==> src/rtl/thres_cfg_loader.sv <==
// Threshold table configuration loader: streams a header plus payload words into
// a 4*DEPTH word table space, with optional read-back checksum verification.
module thres_cfg_loader #(
  parameter int unsigned BITWIDTH = 32,
  parameter int unsigned DEPTH    = 256
) (
  input  logic                clk,
  input  logic                rst,
  input  logic [BITWIDTH-1:0] s_data,
  input  logic                s_valid,
  output logic                s_ready,
  output logic                cfg_we,
  output logic                cfg_re,
  output logic [15:0]         cfg_addr,
  output logic [BITWIDTH-1:0] cfg_din,
  input  logic [BITWIDTH-1:0] cfg_dout,
  output logic                busy,
  output logic                done,
  output logic [1:0]          err_code
);

  typedef enum logic [2:0] {IDLE, WRITE, DRAIN, READ, FLUSH, CHECK} state_t;

  localparam logic [16:0] LIMIT = 17'(4 * DEPTH);

  state_t              state;
  logic [15:0]         base;
  logic [10:0]         count;
  logic [10:0]         idx;
  logic                verify;
  logic [BITWIDTH-1:0] wr_sum;
  logic [BITWIDTH-1:0] rd_sum;
  logic                re_q;
  logic                wdone;
  logic                accept;
  logic                last;
  logic [10:0]         hdr_n;
  logic [15:0]         hdr_base;

  assign hdr_base = s_data[15:0];
  assign hdr_n    = s_data[26:16];
  assign s_ready  = !rst && (state == IDLE || state == WRITE || state == DRAIN);
  assign busy     = (state != IDLE);
  assign accept   = s_valid && s_ready;
  assign last     = (idx == count - 11'd1);

  always_ff @(posedge clk or posedge rst) begin
    if (rst) begin
      state    <= IDLE;
      base     <= '0;
      count    <= '0;
      idx      <= '0;
      verify   <= 1'b0;
      wr_sum   <= '0;
      rd_sum   <= '0;
      re_q     <= 1'b0;
      wdone    <= 1'b0;
      cfg_we   <= 1'b0;
      cfg_re   <= 1'b0;
      cfg_addr <= '0;
      cfg_din  <= '0;
      done     <= 1'b0;
      err_code <= '0;
    end else begin
      cfg_we <= 1'b0;
      cfg_re <= 1'b0;
      wdone  <= 1'b0;
      done   <= wdone;
      // Read data returns one cycle after the strobe, so accumulate off a delayed copy.
      re_q   <= cfg_re;
      if (re_q) rd_sum <= rd_sum + cfg_dout;

      case (state)
        IDLE: begin
          if (accept) begin
            base     <= hdr_base;
            count    <= hdr_n;
            verify   <= s_data[31];
            wr_sum   <= '0;
            rd_sum   <= '0;
            err_code <= '0;
            idx      <= '0;
            if (hdr_n == 11'd0)
              done <= 1'b1;
            else if ({1'b0, hdr_base} + 17'(hdr_n) > LIMIT)
              state <= DRAIN;
            else
              state <= WRITE;
          end
        end
        WRITE: begin
          if (accept) begin
            cfg_we   <= 1'b1;
            cfg_addr <= base + 16'(idx);
            cfg_din  <= s_data;
            wr_sum   <= wr_sum + s_data;
            idx      <= idx + 11'd1;
            if (last) begin
              idx <= '0;
              if (verify) begin
                state <= READ;
              end else begin
                // Delay done by one cycle so it lands after the final write strobe.
                wdone <= 1'b1;
                state <= IDLE;
              end
            end
          end
        end
        DRAIN: begin
          if (accept) begin
            idx <= idx + 11'd1;
            if (last) begin
              done     <= 1'b1;
              err_code <= 2'd1;
              state    <= IDLE;
            end
          end
        end
        READ: begin
          cfg_re   <= 1'b1;
          cfg_addr <= base + 16'(idx);
          idx      <= idx + 11'd1;
          if (last) state <= FLUSH;
        end
        FLUSH: begin
          // Exit once the last returned word is being summed this edge.
          if (re_q && !cfg_re) state <= CHECK;
        end
        CHECK: begin
          done     <= 1'b1;
          err_code <= (rd_sum != wr_sum) ? 2'd2 : 2'd0;
          state    <= IDLE;
        end
        default: state <= IDLE;
      endcase
    end
  end

endmodule
==> config.mk <==
export PLATFORM = asap7
export DESIGN_NAME = thres_cfg_loader
export DESIGN_NICKNAME = d
export VERILOG_FILES = /design/src/rtl/thres_cfg_loader.sv
export SDC_FILE = /design/constraint.sdc
export NUM_CORES = 1
export LEC_CHECK = 0
export ABC_CLOCK_PERIOD_IN_PS = 1550
export CAP_MARGIN = 20
export CORE_MARGIN = 0.5
export CORE_UTILIZATION = 61
export CORNER = TC
export DETAILED_ROUTE_END_ITERATION = 8
export DONT_BUFFER_PORTS = 1
export GPL_ROUTABILITY_DRIVEN = 1
export HOLD_SLACK_MARGIN = 8.0
export PLACE_DENSITY = 0.79
export SKIP_LAST_GASP = 1
export SYNTH_ARGS = -nofsm -noshare
export SYNTH_HDL_FRONTEND = slang
export SYNTH_SLANG_ARGS = --single-unit
==> constraint.sdc <==
# times in ps, capacitances in fF
create_clock -name clk -period 1550 [get_ports clk]
set_clock_uncertainty 20 [all_clocks]
set_input_delay 232.5 -clock clk [delete_from_list [all_inputs] [get_ports clk]]
set_output_delay 232.5 -clock clk [all_outputs]
set_load 10 [all_outputs]
Yosys cells after proc, flatten, opt, wreduce, memory -nomap -nowiden. Index checks and enable logic that the tools add are counted.

Bits in registers: 161. Bits in latches: 0. RAM bits: 0. Memory bits (read-only): 0. Input bits: 67. Output and inout port bits: 55. Logic and storage cells: 99. Memories: 0.

Add/sub/neg operators: 6. $mul: 0. Div/mod/pow operators: 0. $lt $le $gt $ge: 1. Equal/unequal tests: 15. Shifts and indexed selects: 0. Mux-type cells: 41. Bitwise logic cells: 0. Reductions and logical operators: 21.

Operators by type and width (number): 32-bit 2-to-1 mux (5); 32-bit adder (2); 32-bit one-hot mux with 2 select lines (1); 11-bit 2-to-1 mux (4); 11-bit one-hot mux with 4 select lines (1); 32-bit inequality test (1); 16-bit one-hot mux with 2 select lines (1); 3-bit 2-to-1 mux (8); 16-bit by 11-bit adder with 17-bit output (1); 17-bit by 11-bit greater-than comparator with 1-bit output (second input constant) (1); 16-bit by 11-bit adder with 16-bit output (1); 16-bit 2-to-1 mux (1); 2-bit inequality test (second input constant) (8); 3-bit one-hot mux with 5 select lines (1); 2-bit 2-to-1 mux (6); 11-bit by 1-bit adder with 11-bit output (second input constant) (1); 11-bit equality test (1); 11-bit zero test (1); 1-bit 2-to-1 mux (11); 11-bit by 1-bit subtractor with 11-bit output (second input constant) (1); 4-bit AND reduction (2); 8-bit AND reduction (1); 3-bit by 2-bit equality test with 1-bit output (second input constant) (2); 3-bit equality test (second input constant) (2); other kinds (12) (20).

Logic depth before layout (Yosys ltp). Gate-level depths: netlist (run 1).

Depth in word-level cells: 7. Gate-level depth with buffers: 15. Mapped depth without buffers: 15.

Worst setup path before layout (run 1). OpenSTA, ideal clock, no wires.

Path type: input-to-reg. Start: input port rst. End: register idx[10]. Library setup time: 18.8 ps. Arrival time: 1129.0 ps. Required time: 1511.2 ps. Setup slack: 382.2 ps. Stages: 12. Buffers on the path: 1. Cells stage by stage: INVx1 -> OA211x2 -> BUFx6f -> NAND2x1 -> AO21x1 -> OR3x1 -> OR3x1 -> OR3x1 -> OR2x2 -> OR3x1 -> XOR2x2 -> AND2x2.

Cells in the longest elaborated chain, start to end: 5. Elaborated cells between the ends (all ways): 7. Those cells by class: eq/ne: 3; reduce/logical: 4.

RTL lines: from (decl) (line 8) `input logic rst,`; 1-bit zero test (no line) *; 1-bit logical AND * (line 42) `assign s_ready = !rst && (state == IDLE || state == WRITE || state == DRAIN);`; named net s_ready (line 11) `output logic s_ready,`; 1-bit logical AND * (line 44) `assign accept = s_valid && s_ready;`; 2-bit inequality test (no line); 4-bit AND reduction (no line) *; to (signal assigned) (line 97) `idx <= idx + 11'd1;`; to (signal assigned) (line 112) `idx <= idx + 11'd1;`; to (signal assigned) (line 123) `idx <= idx + 11'd1;`; to (decl) (line 29) `logic [10:0] idx;`.

The timed path passes the listed nets; every way through them passes the cells marked *. A chain may end at the register's enable or synchronous reset.

Final worst setup path (run 1).
Start: input port rst. End: register rd_sum[3].

Cells in the longest elaborated chain, start to end: 5.

RTL lines: 1-bit zero test (no line); 1-bit logical AND (line 42); named net s_ready (line 11); 1-bit logical AND (line 44); 32-bit 2-to-1 mux (line 75) `if (accept) begin`; 32-bit 2-to-1 mux (line 73) `case (state)`; to (signal assigned) (line 71) `if (re_q) rd_sum <= rd_sum + cfg_dout;`; to (decl) (line 32) `logic [BITWIDTH-1:0] rd_sum;`.

The timed path passes the listed nets, and every way through them passes these cells.

==> results.toml, run 1 <==
[synth]
yosys.area.top_type_share = 0.318
synth_ff_type = "DFFASRHQNx1"
synth_comb_area_leader = "compound AO/OA/AOI/OAI gates"
ys_top_cells_by_count = "INVx1 (184), DFFASRHQNx1 (161), AO21x1 (124), XNOR2x2 (116), NAND2x1 (106)"
synth_area_um2 = 192
yosysMostFrequentCell = "INVx1"
synth_xor_area_frac = 0.150
yosys_warnings = 1
synth_compound_area_frac = 0.226
synth-async-reset-ratio = 1.00
synthCells = 1462
synthSimpleGateAreaFrac = 0.189
synthAdderAreaFrac = 0.0388
synth_area_leaders = "DFFASRHQNx1 (32%), XNOR2x2 (9.7%), AO21x1 (5.6%)"
yosysTopAreaCell = "DFFASRHQNx1"
synth.ff_latch_count = 161
synth.avg_cell_area_um2 = 0.131
yosysUniqueCellTypes = 48
seq_area_frac_synth = 0.318

[clock_network]
cts.path.max_buffers = 2
post-cts-setup-buffer-count = 0
cts_tree = "done"
clock-sinks = 161
worstSkewPairLatency_ps = 88
numCtsBuffers = 17
htreeDepth = 4
post_cts_resized = 0
cts_hold_buf = 0
clkTransAtPathRegs_ps = 21
root_buffer = "BUFx4"

[power]
p_switching_mw = 0.172
clkPwrFrac = 0.236
intPower_mw = 0.306
power.density_nw_per_um2 = 2360
swShare = 0.360
pwr-share-seq = 0.288
peakVddDrop_uv = 1010
leakagePower_nw = 161
comb_power_share = 0.476

[sta]
timing.fmax_mhz = 1370
slew_headroom = 0.154
period_needed_ps = 732
setup_tns_ps = 0
setup_viol = 0
final_hold_viol_count = 0
final_max_slew_viol_count = 0
fin_crit_sh = 0.472
hold_ws_ps = 41.3
rsz0062_at_grt = "no"
tightest_slew_ps = 271

[min_path]
hold_class = "register to register"
min_from = "wdone$_DFF_PP0_"

[routing]
firstDrtPassIters = 4
drc_errors = 0
initialDrtViolationCount = 293
vias_per_cell = 7.92
ant_nets = 0
routed_wl_mm = 3.89
wl_per_cell_um = 2.29
route.vias.total = 13500

[floorplan]
core_area_um2 = 310
initial_core_util = 0.620
dieHeight_um = 18.8
die-area_um2 = 352
ios = 122
die_w_um = 18.8
rows = 65

[worst_setup_path]
r2r_slack_ps = 912
cp.arrival_ps = 786
worstPathMaxFanout = 82
crit_type = "input pin to register"
start_kind = "input pin"
crit_start = "rst"
crit_required_ps = 1604
cp-end-kind = "register"
r2r_start = "state[1]$_DFFE_PP0P_"

[global_route]
grt_pass1_vias = 11900
grt_pass1_wl_mm = 6.02
overflow = 0
grt_usage = 0.135
grt_max_degree = 112

[job]
maxCapViolations = 0

[placed_design]
gp_congestion = 0.559
port_buffers = 0
place.detailed.hpwl_mm = 2.91

[run_status]
status = "finished, final reports clean"

[cells_and_area]
n_antenna_cell = 0
fin_nets = 1631
area_delta_synth_final_pct = 5.47
drive_gt1_frac = 0.336
## cell type report
| type | count | area (um^2) |
|---|---|---|
| repair buffers | 6 | 0.583 |
| well taps | 130 | 3.79 |
| tie cells | 161 | 7.04 |
| fillers | 1619 | 107 |
| inverters | 185 | 8.16 |
| clock buffers | 22 | 4.24 |
| flip-flops and latches | 161 | 61.0 |
| multi-input cells | 1027 | 116 |
| clock inverters | 10 | 1.72 |
## through the flow
| stage | utilization | power [mW] | area, um^2 | std cells | setup WS [ps] |
|---|---|---|---|---|---|
| after global routing | 0.654 | 0.492 | 203 | 1702 | 809 |
| final | 0.654 | 0.479 | 203 | 1702 | 818 |
| after detailed placement | 0.635 | 0.367 | 197 | 1670 | 755 |
| after CTS | 0.654 | 0.478 | 203 | 1702 | 835 |
| after floorplan | - | 0.354 | 199 | 1622 | 382 |
| after global placement | 0.635 | 0.363 | 197 | 1670 | 759 |
## cells by family after synthesis
logic type               after synthesis
adder cells (fa/ha/maj)               54
AO/OA/AOI/OAI                        393
AND/OR/NAND/NOR                      400
buffers and inverters                273
XOR/XNOR                             180
other                                  1
flip-flops                           161
## flip-flops by register name (all words and copies together), names as in the netlist
| register | cells |
|---|---|
| verify | 1 |
| err_code | 2 |
| re_q | 1 |
| wr_sum | 32 |
| idx | 11 |
| count | 11 |
| cfg_addr | 16 |
| done | 1 |
| rd_sum | 32 |
| base | 16 |
| wdone | 1 |
| state | 3 |
| cfg_re | 1 |
| cfg_we | 1 |
| cfg_din | 32 |
## path summary, 6_finish.rpt
path,to,depth (start not counted)
setup / recovery,rd_sum[3]$_DFF_PP0_,8
hold / removal,done$_DFF_PP0_,2
setup reg to reg,rd_sum[3]$_DFF_PP0_,7
hold reg to reg,done$_DFF_PP0_,2
max in group asynchronous,wr_sum[11]$_DFFE_PP0P_,2
min in group asynchronous,rd_sum[23]$_DFF_PP0_,1
## power groups by stage
stage / clock network, mW / logic, mW / registers (mW)
detailed placement: 0 / 0.226 / 0.140
global placement: 0 / 0.223 / 0.140
floorplan: 0 / 0.224 / 0.130
global route: 0.117 / 0.236 / 0.139
CTS: 0.113 / 0.227 / 0.138
finish: 0.113 / 0.228 / 0.138
## per-layer routing
metal | wire length [um] | GRT usage
M2 | 1360 | 0.325
M4 | 500 | 0.0311
M7 | 0 | 0
M6 | 0 | 0
M5 | 85 | 0.0222
M3 | 1950 | 0.282
## placed cells by master, fill, tap and decap left out, types with 50 or more instances in the layout
cell type	Yosys	final
INVx1	184	182
DFFASRHQNx1	161	161
TIEHIx1	1	161
AO21x1	124	124
XNOR2x2	116	116
NAND2x1	106	106
OA21x2	100	100
AND3x1	79	79
AND2x2	62	62
XOR2x2	60	60
OAI21x1	50	50
## critical path, stage by stage
cell,delay [ps]
INVx4,27
OA211x2,71
AND2x2,40
AND3x1,45
BUFx3,92
NAND2x1,20
BUFx3,76
OA211x2,98
No activity file was read; power rests on OpenSTA's default activity.
==> run 2, diff against run 1 <==
--- a/config.mk
+++ b/config.mk
@@ -5,7 +5,8 @@
 export SDC_FILE = /design/constraint.sdc
 export NUM_CORES = 1
 export LEC_CHECK = 0
-export ABC_CLOCK_PERIOD_IN_PS = 1550
+export ABC_AREA = 1
+export ABC_CLOCK_PERIOD_IN_PS = 760
 export CAP_MARGIN = 20
 export CORE_MARGIN = 0.5
 export CORE_UTILIZATION = 61
==> constraint.sdc (replaced) <==
# times in ps, capacitances in fF
create_clock -name clk -period 760 [get_ports clk]
set_clock_uncertainty 20 [all_clocks]
set_input_delay 114 -clock clk [delete_from_list [all_inputs] [get_ports clk]]
set_output_delay 114 -clock clk [all_outputs]
set_load 10 [all_outputs]
==> results.toml, run 2 <==
[power]
p_total_mw = 2.21
comb_power_share = 0.635
pwr-share-seq = 0.261
p_switching_mw = 1.07
peakVddDrop_uv = 3060
power.density_nw_per_um2 = 10000
swShare = 0.483
intPower_mw = 1.14
leakagePower_nw = 148
clkPwrFrac = 0.104

[worst_setup_path]
cp.arrival_ps = 545
r2r-end = "base[0]$_DFFE_PP0P_"
crit_slowest_cell = "AND3x1"
critical-path-top-delay-family = "simple AND/OR/NAND/NOR gates"
crit_start = "state[0]$_DFFE_PP0P_"
slowest_delay_ps = 116
start_kind = "register"
worstPathMaxFanout = 56
r2r_start = "state[0]$_DFFE_PP0P_"
rr_worst_depth = 5
r2r_slack_ps = 275
crit_required_ps = 819
crit_type = "register to register"
path_buf_inv = 1
path_cells = "OA211x2 > AND3x1 > BUFx3 > NOR2x1 > AO21x1"
cp-end-kind = "register"

[floorplan]
rows = 67
dieHeight_um = 19.3
initial_core_util = 0.619
die_w_um = 19.3
core_area_um2 = 329
die-area_um2 = 372
ios = 122

[cells_and_area]
final_cell_mix = "INVx1 (273), NOR2x1 (214), AO21x1 (193)"
n_antenna_cell = 0
final_common_cell = "INVx1"
area_delta_synth_final_pct = 8.42
fill_cells = 1755
post-route-util = 0.672
fin_nets = 1917
multi_input_area_um2 = 126
seqCellArea_um2 = 61.0
reg_top3 = "cfg_din x32, rd_sum x32, wr_sum x32"
drive_gt1_frac = 0.235

[synth]
synth_area_leaders = "DFFASRHQNx1 (30%), NOR2x1 (9.2%), AO21x1 (8.3%)"
synth-async-reset-ratio = 1.00
synth_xor_area_frac = 0.127
yosys.area.top_type_share = 0.299
synthCells = 1668
synth_area_um2 = 204
yosysMostFrequentCell = "INVx1"
ys_top_cells_by_count = "INVx1 (274), NOR2x1 (214), AO21x1 (193), DFFASRHQNx1 (161), NAND2x1 (123)"
yosysUniqueCellTypes = 43
synth.ff_latch_count = 161
synthAdderAreaFrac = 0.00758
synth_comb_area_leader = "simple AND/OR/NAND/NOR gates"
synth_compound_area_frac = 0.232
seq_area_frac_synth = 0.299
synth_ff_type = "DFFASRHQNx1"
synthSimpleGateAreaFrac = 0.251
yosys_warnings = 1
synth.avg_cell_area_um2 = 0.122
yosysTopAreaCell = "DFFASRHQNx1"

[clock_network]
cts.path.max_buffers = 2
cts_tree = "done"
numCtsBuffers = 17
post_cts_resized = 0
cts_hold_buf = 22
htreeDepth = 4
clock-sinks = 161
clkTransAtPathRegs_ps = 19
root_buffer = "BUFx4"
post-cts-setup-buffer-count = 0
worstSkewPairLatency_ps = 89

[placed_design]
place.detailed.hpwl_mm = 3.08
gp_congestion = 0.575
port_buffers = 0

[sta]
setup_viol = 0
tightest_slew_ps = 241
fin_crit_sh = 0.638
timing.fmax_mhz = 2060
period_needed_ps = 485
final_hold_viol_count = 0
final_max_slew_viol_count = 0
rsz0062_at_grt = "no"
setup_tns_ps = 0
slew_headroom = 0.247
hold_ws_ps = 14.5

[routing]
vias_per_cell = 7.06
firstDrtPassIters = 4
routed_wl_mm = 3.93
wl_per_cell_um = 1.97
drc_errors = 0
ant_nets = 0
route.vias.total = 14100
initialDrtViolationCount = 250

[global_route]
grt_pass1_vias = 12900
overflow = 0
grt_max_degree = 89
grt_usage = 0.128
grt_pass1_wl_mm = 6.11

[min_path]
min_from = "s_data[18]"
min_to = "cfg_din[18]$_DFFE_PP0P_"
hold_class = "input pin to register"
hold_depth = 1

[run_status]
status = "finished, final reports clean"

[job]
maxCapViolations = 0
## run 2: cell families (layout without fill, tap and decap cells)
group / after synthesis / count (layout)
buffers and inverters: 332 / 362
adder cells (fa/ha/maj): 9 / 9
AND/OR/NAND/NOR: 554 / 554
flip-flops: 161 / 161
other: 1 / 161
XOR/XNOR: 161 / 161
AO/OA/AOI/OAI: 450 / 450
## run 2: how the worst max path moves through the flow
stage,to,slack [ps],depth (start not counted)
after CTS,base[0]$_DFFE_PP0P_,278,5
after global routing,base[1]$_DFFE_PP0P_,264,5
after floorplan,cfg_addr[12]$_DFFE_PP0P_,84,9
after global placement,count[1]$_DFFE_PP0P_,234,6
after detailed placement,base[0]$_DFFE_PP0P_,226,6
final,base[0]$_DFFE_PP0P_,275,5
## run 2: layout make-up
cell class / count / area share
Sequential cell: 161 / 0.276
Clock inverter: 15 / 0.0157
Timing Repair Buffer: 50 / 0.0172
Multi-Input combinational cell: 1174 / 0.570
Clock buffer: 17 / 0.0152
Tap cell: 134 / 0.0177
Tie cell: 161 / 0.0319
Inverter: 280 / 0.0563
## run 2: worst reg2reg max path: cells and delay by family (launching register included)
kind / cells / stage delay [ps]
simple gates: 2 / 154
buf+inv: 1 / 108
flops: 1 / 95
compound gates: 2 / 101
## run 2: metal layers
layer | share of wire | vias to the layer above | GRT usage | wire, um
M6 | 0 | 0 | 0 | 0
M2 | 0.35 | 7750 | 0.295 | 1380
M5 | 0.028 | 0 | 0.0246 | 111
M4 | 0.098 | 100 | 0.0244 | 385
M7 | 0 | - | 0 | 0
M3 | 0.52 | 752 | 0.280 | 2050
M1 | - | 5460 | - | -
## run 2: through the flow
stage                     area [um^2]  std cells  worst slack (ps)
after floorplan                   211       1828              84.4
after global routing              221       1992               264
after CTS                         220       1971               278
final                             221       1992               275
after global placement            211       1917               234
after detailed placement          211       1917               226
## run 2: power by group through the flow
stage | clock [mW] | combinational (mW) | sequential [mW]
after floorplan | 0 | 1.33 | 0.548
after global placement | 0 | 1.38 | 0.579
after detailed placement | 0 | 1.40 | 0.581
after CTS | 0.231 | 1.40 | 0.575
after global routing | 0.239 | 1.46 | 0.586
final | 0.230 | 1.40 | 0.576
==> run 3, diff against run 2 <==
--- a/config.mk
+++ b/config.mk
@@ -6,7 +6,7 @@
 export NUM_CORES = 1
 export LEC_CHECK = 0
 export ABC_AREA = 1
-export ABC_CLOCK_PERIOD_IN_PS = 760
+export ABC_CLOCK_PERIOD_IN_PS = 500
 export CAP_MARGIN = 20
 export CORE_MARGIN = 0.5
 export CORE_UTILIZATION = 61
==> constraint.sdc (replaced) <==
# times in ps, capacitances in fF
create_clock -name clk -period 500 [get_ports clk]
set_clock_uncertainty 20 [all_clocks]
set_input_delay 75 -clock clk [delete_from_list [all_inputs] [get_ports clk]]
set_output_delay 75 -clock clk [all_outputs]
set_load 10 [all_outputs]
==> results.toml, run 3 (synthesis gave the netlist of run 2 again) <==
[cells_and_area]
fill_cells = 1701
n_antenna_cell = 0
drive_gt1_frac = 0.271
fin_nets = 2009
final_common_cell = "INVx1"
reg_top3 = "cfg_din x32, rd_sum x32, wr_sum x32"
final_cell_mix = "INVx1 (273), NOR2x1 (214), AO21x1 (193)"
area_delta_synth_final_pct = 11.4
post-route-util = 0.690

[power]
peakVddDrop_uv = 4170
p_switching_mw = 1.63
pwr-share-seq = 0.256
comb_power_share = 0.645
leakagePower_nw = 155
p_total_mw = 3.41
clkPwrFrac = 0.099
power.density_nw_per_um2 = 15000
intPower_mw = 1.78
swShare = 0.479

[floorplan]
dieHeight_um = 19.3
initial_core_util = 0.619
die-area_um2 = 372
rows = 67
die_w_um = 19.3
ios = 122
core_area_um2 = 329

[clock_network]
clkTransAtPathRegs_ps = 21
root_buffer = "BUFx4"
post_cts_resized = 0
cts_tree = "done"
htreeDepth = 4
cts.path.max_buffers = 2
worstSkewPairLatency_ps = 88
numCtsBuffers = 17
clock-sinks = 161

[placed_design]
place.detailed.hpwl_mm = 3.08
port_buffers = 0
gp_congestion = 0.580

[worst_setup_path]
crit_type = "register to register"
start_kind = "register"
cp-end-kind = "register"
worstPathMaxFanout = 4
cp.arrival_ps = 483
crit_required_ps = 549

[sta]
setup_viol = 0
timing.fmax_mhz = 2300
setup_tns_ps = 0
final_hold_viol_count = 0
tightest_slew_ps = 224
period_needed_ps = 434
fin_crit_sh = 0.868
slew_headroom = 0.301
rsz0062_at_grt = "no"
final_max_slew_viol_count = 0

[routing]
initialDrtViolationCount = 255
firstDrtPassIters = 4
routed_wl_mm = 4.12
ant_nets = 0
drc_errors = 0
vias_per_cell = 7.02
wl_per_cell_um = 1.98
route.vias.total = 14600

[global_route]
grt_max_degree = 64
grt_pass1_vias = 13400
overflow = 0
grt_usage = 0.138
grt_pass1_wl_mm = 6.51

[min_path]
hold_class = "input pin to register"

[run_status]
status = "finished, final reports clean"

[job]
maxCapViolations = 0
[run 3: worst max-delay path, cell delays in order (launching register included)]
cell and delay, ps:
DFFASRHQNx1 77, INVx1 34, FAx1 40, NOR2x1 20
NOR2x1 15, AOI21x1 21, FAx1 27, NOR2x1 22
AOI211x1 13, AO21x1 29, OR2x2 24, AO22x1 26
XNOR2x2 29, AO21x1 17
[run 3: cell type report]
type | count | area, um^2 | share of cell area
Inverter | 280 | 12.5 | 0.0548
Tie cell | 161 | 7.04 | 0.0310
Multi-Input combinational cell | 1174 | 126 | 0.555
Clock inverter | 15 | 2.77 | 0.0122
Clock buffer | 17 | 3.37 | 0.0148
Tap cell | 134 | 3.91 | 0.0172
Sequential cell | 161 | 61.0 | 0.269
Timing Repair Buffer | 142 | 10.6 | 0.0467
[run 3: power groups by stage]
| stage | registers (mW) | logic, mW | clock network (mW) |
|---|---|---|---|
| 3_3_place_gp | 0.875 | 2.10 | 0 |
| 4_1_cts | 0.871 | 2.19 | 0.340 |
| 5_1_grt | 0.887 | 2.29 | 0.350 |
| 6_report | 0.872 | 2.20 | 0.339 |
| 3_5_place_dp | 0.880 | 2.13 | 0 |
| 2_1_floorplan | 0.832 | 2.02 | 0 |
[run 3: layer usage]
metal  wire length (um)  global-route usage  vias to the layer above  share of wire
M6                    0                   0                        0              0
M2                 1400               0.313                     8021           0.34
M5                   98              0.0265                        0          0.024
M1                    -                   -                     5646              -
M4                  432              0.0252                       95           0.10
M3                 2190               0.304                      863           0.53
M7                    0                   0                        -              0
[run 3: final timing paths]
path,from,end,slack (ps),cells after the start
max reg2reg,idx[1]$_DFFE_PP0P_,cfg_addr[9]$_DFFE_PP0P_,66,13
max in group asynchronous,rst,wr_sum[4]$_DFFE_PP0P_,369,3
min in group asynchronous,rst,state[2]$_DFFE_PP0P_,13,3
max,idx[1]$_DFFE_PP0P_,cfg_addr[9]$_DFFE_PP0P_,66,13
min,cfg_dout[13],rd_sum[13]$_DFF_PP0_,11,3
min reg2reg,cfg_addr[5]$_DFFE_PP0P_,cfg_addr[5]$_DFFE_PP0P_,35,1
[run 3: per-stage QoR]
stage | cell area (um^2) | setup slack, ps | instances | hold WS (ps)
finish | 227 | 65.8 | 2084 | 10.9
global route | 227 | 51.8 | 2084 | 8.06
CTS | 227 | 62.8 | 2077 | 8.05
detailed placement | 212 | 67.2 | 1924 | 36.9
global placement | 212 | 76.8 | 1924 | 36.5
floorplan | 211 | 25.9 | 1828 | 34.8
[run 3: timing repair]
item,4_1_cts,5_1_grt
hold endpoints to repair,137,7
hold buffers,121,7
setup buffers,0,0
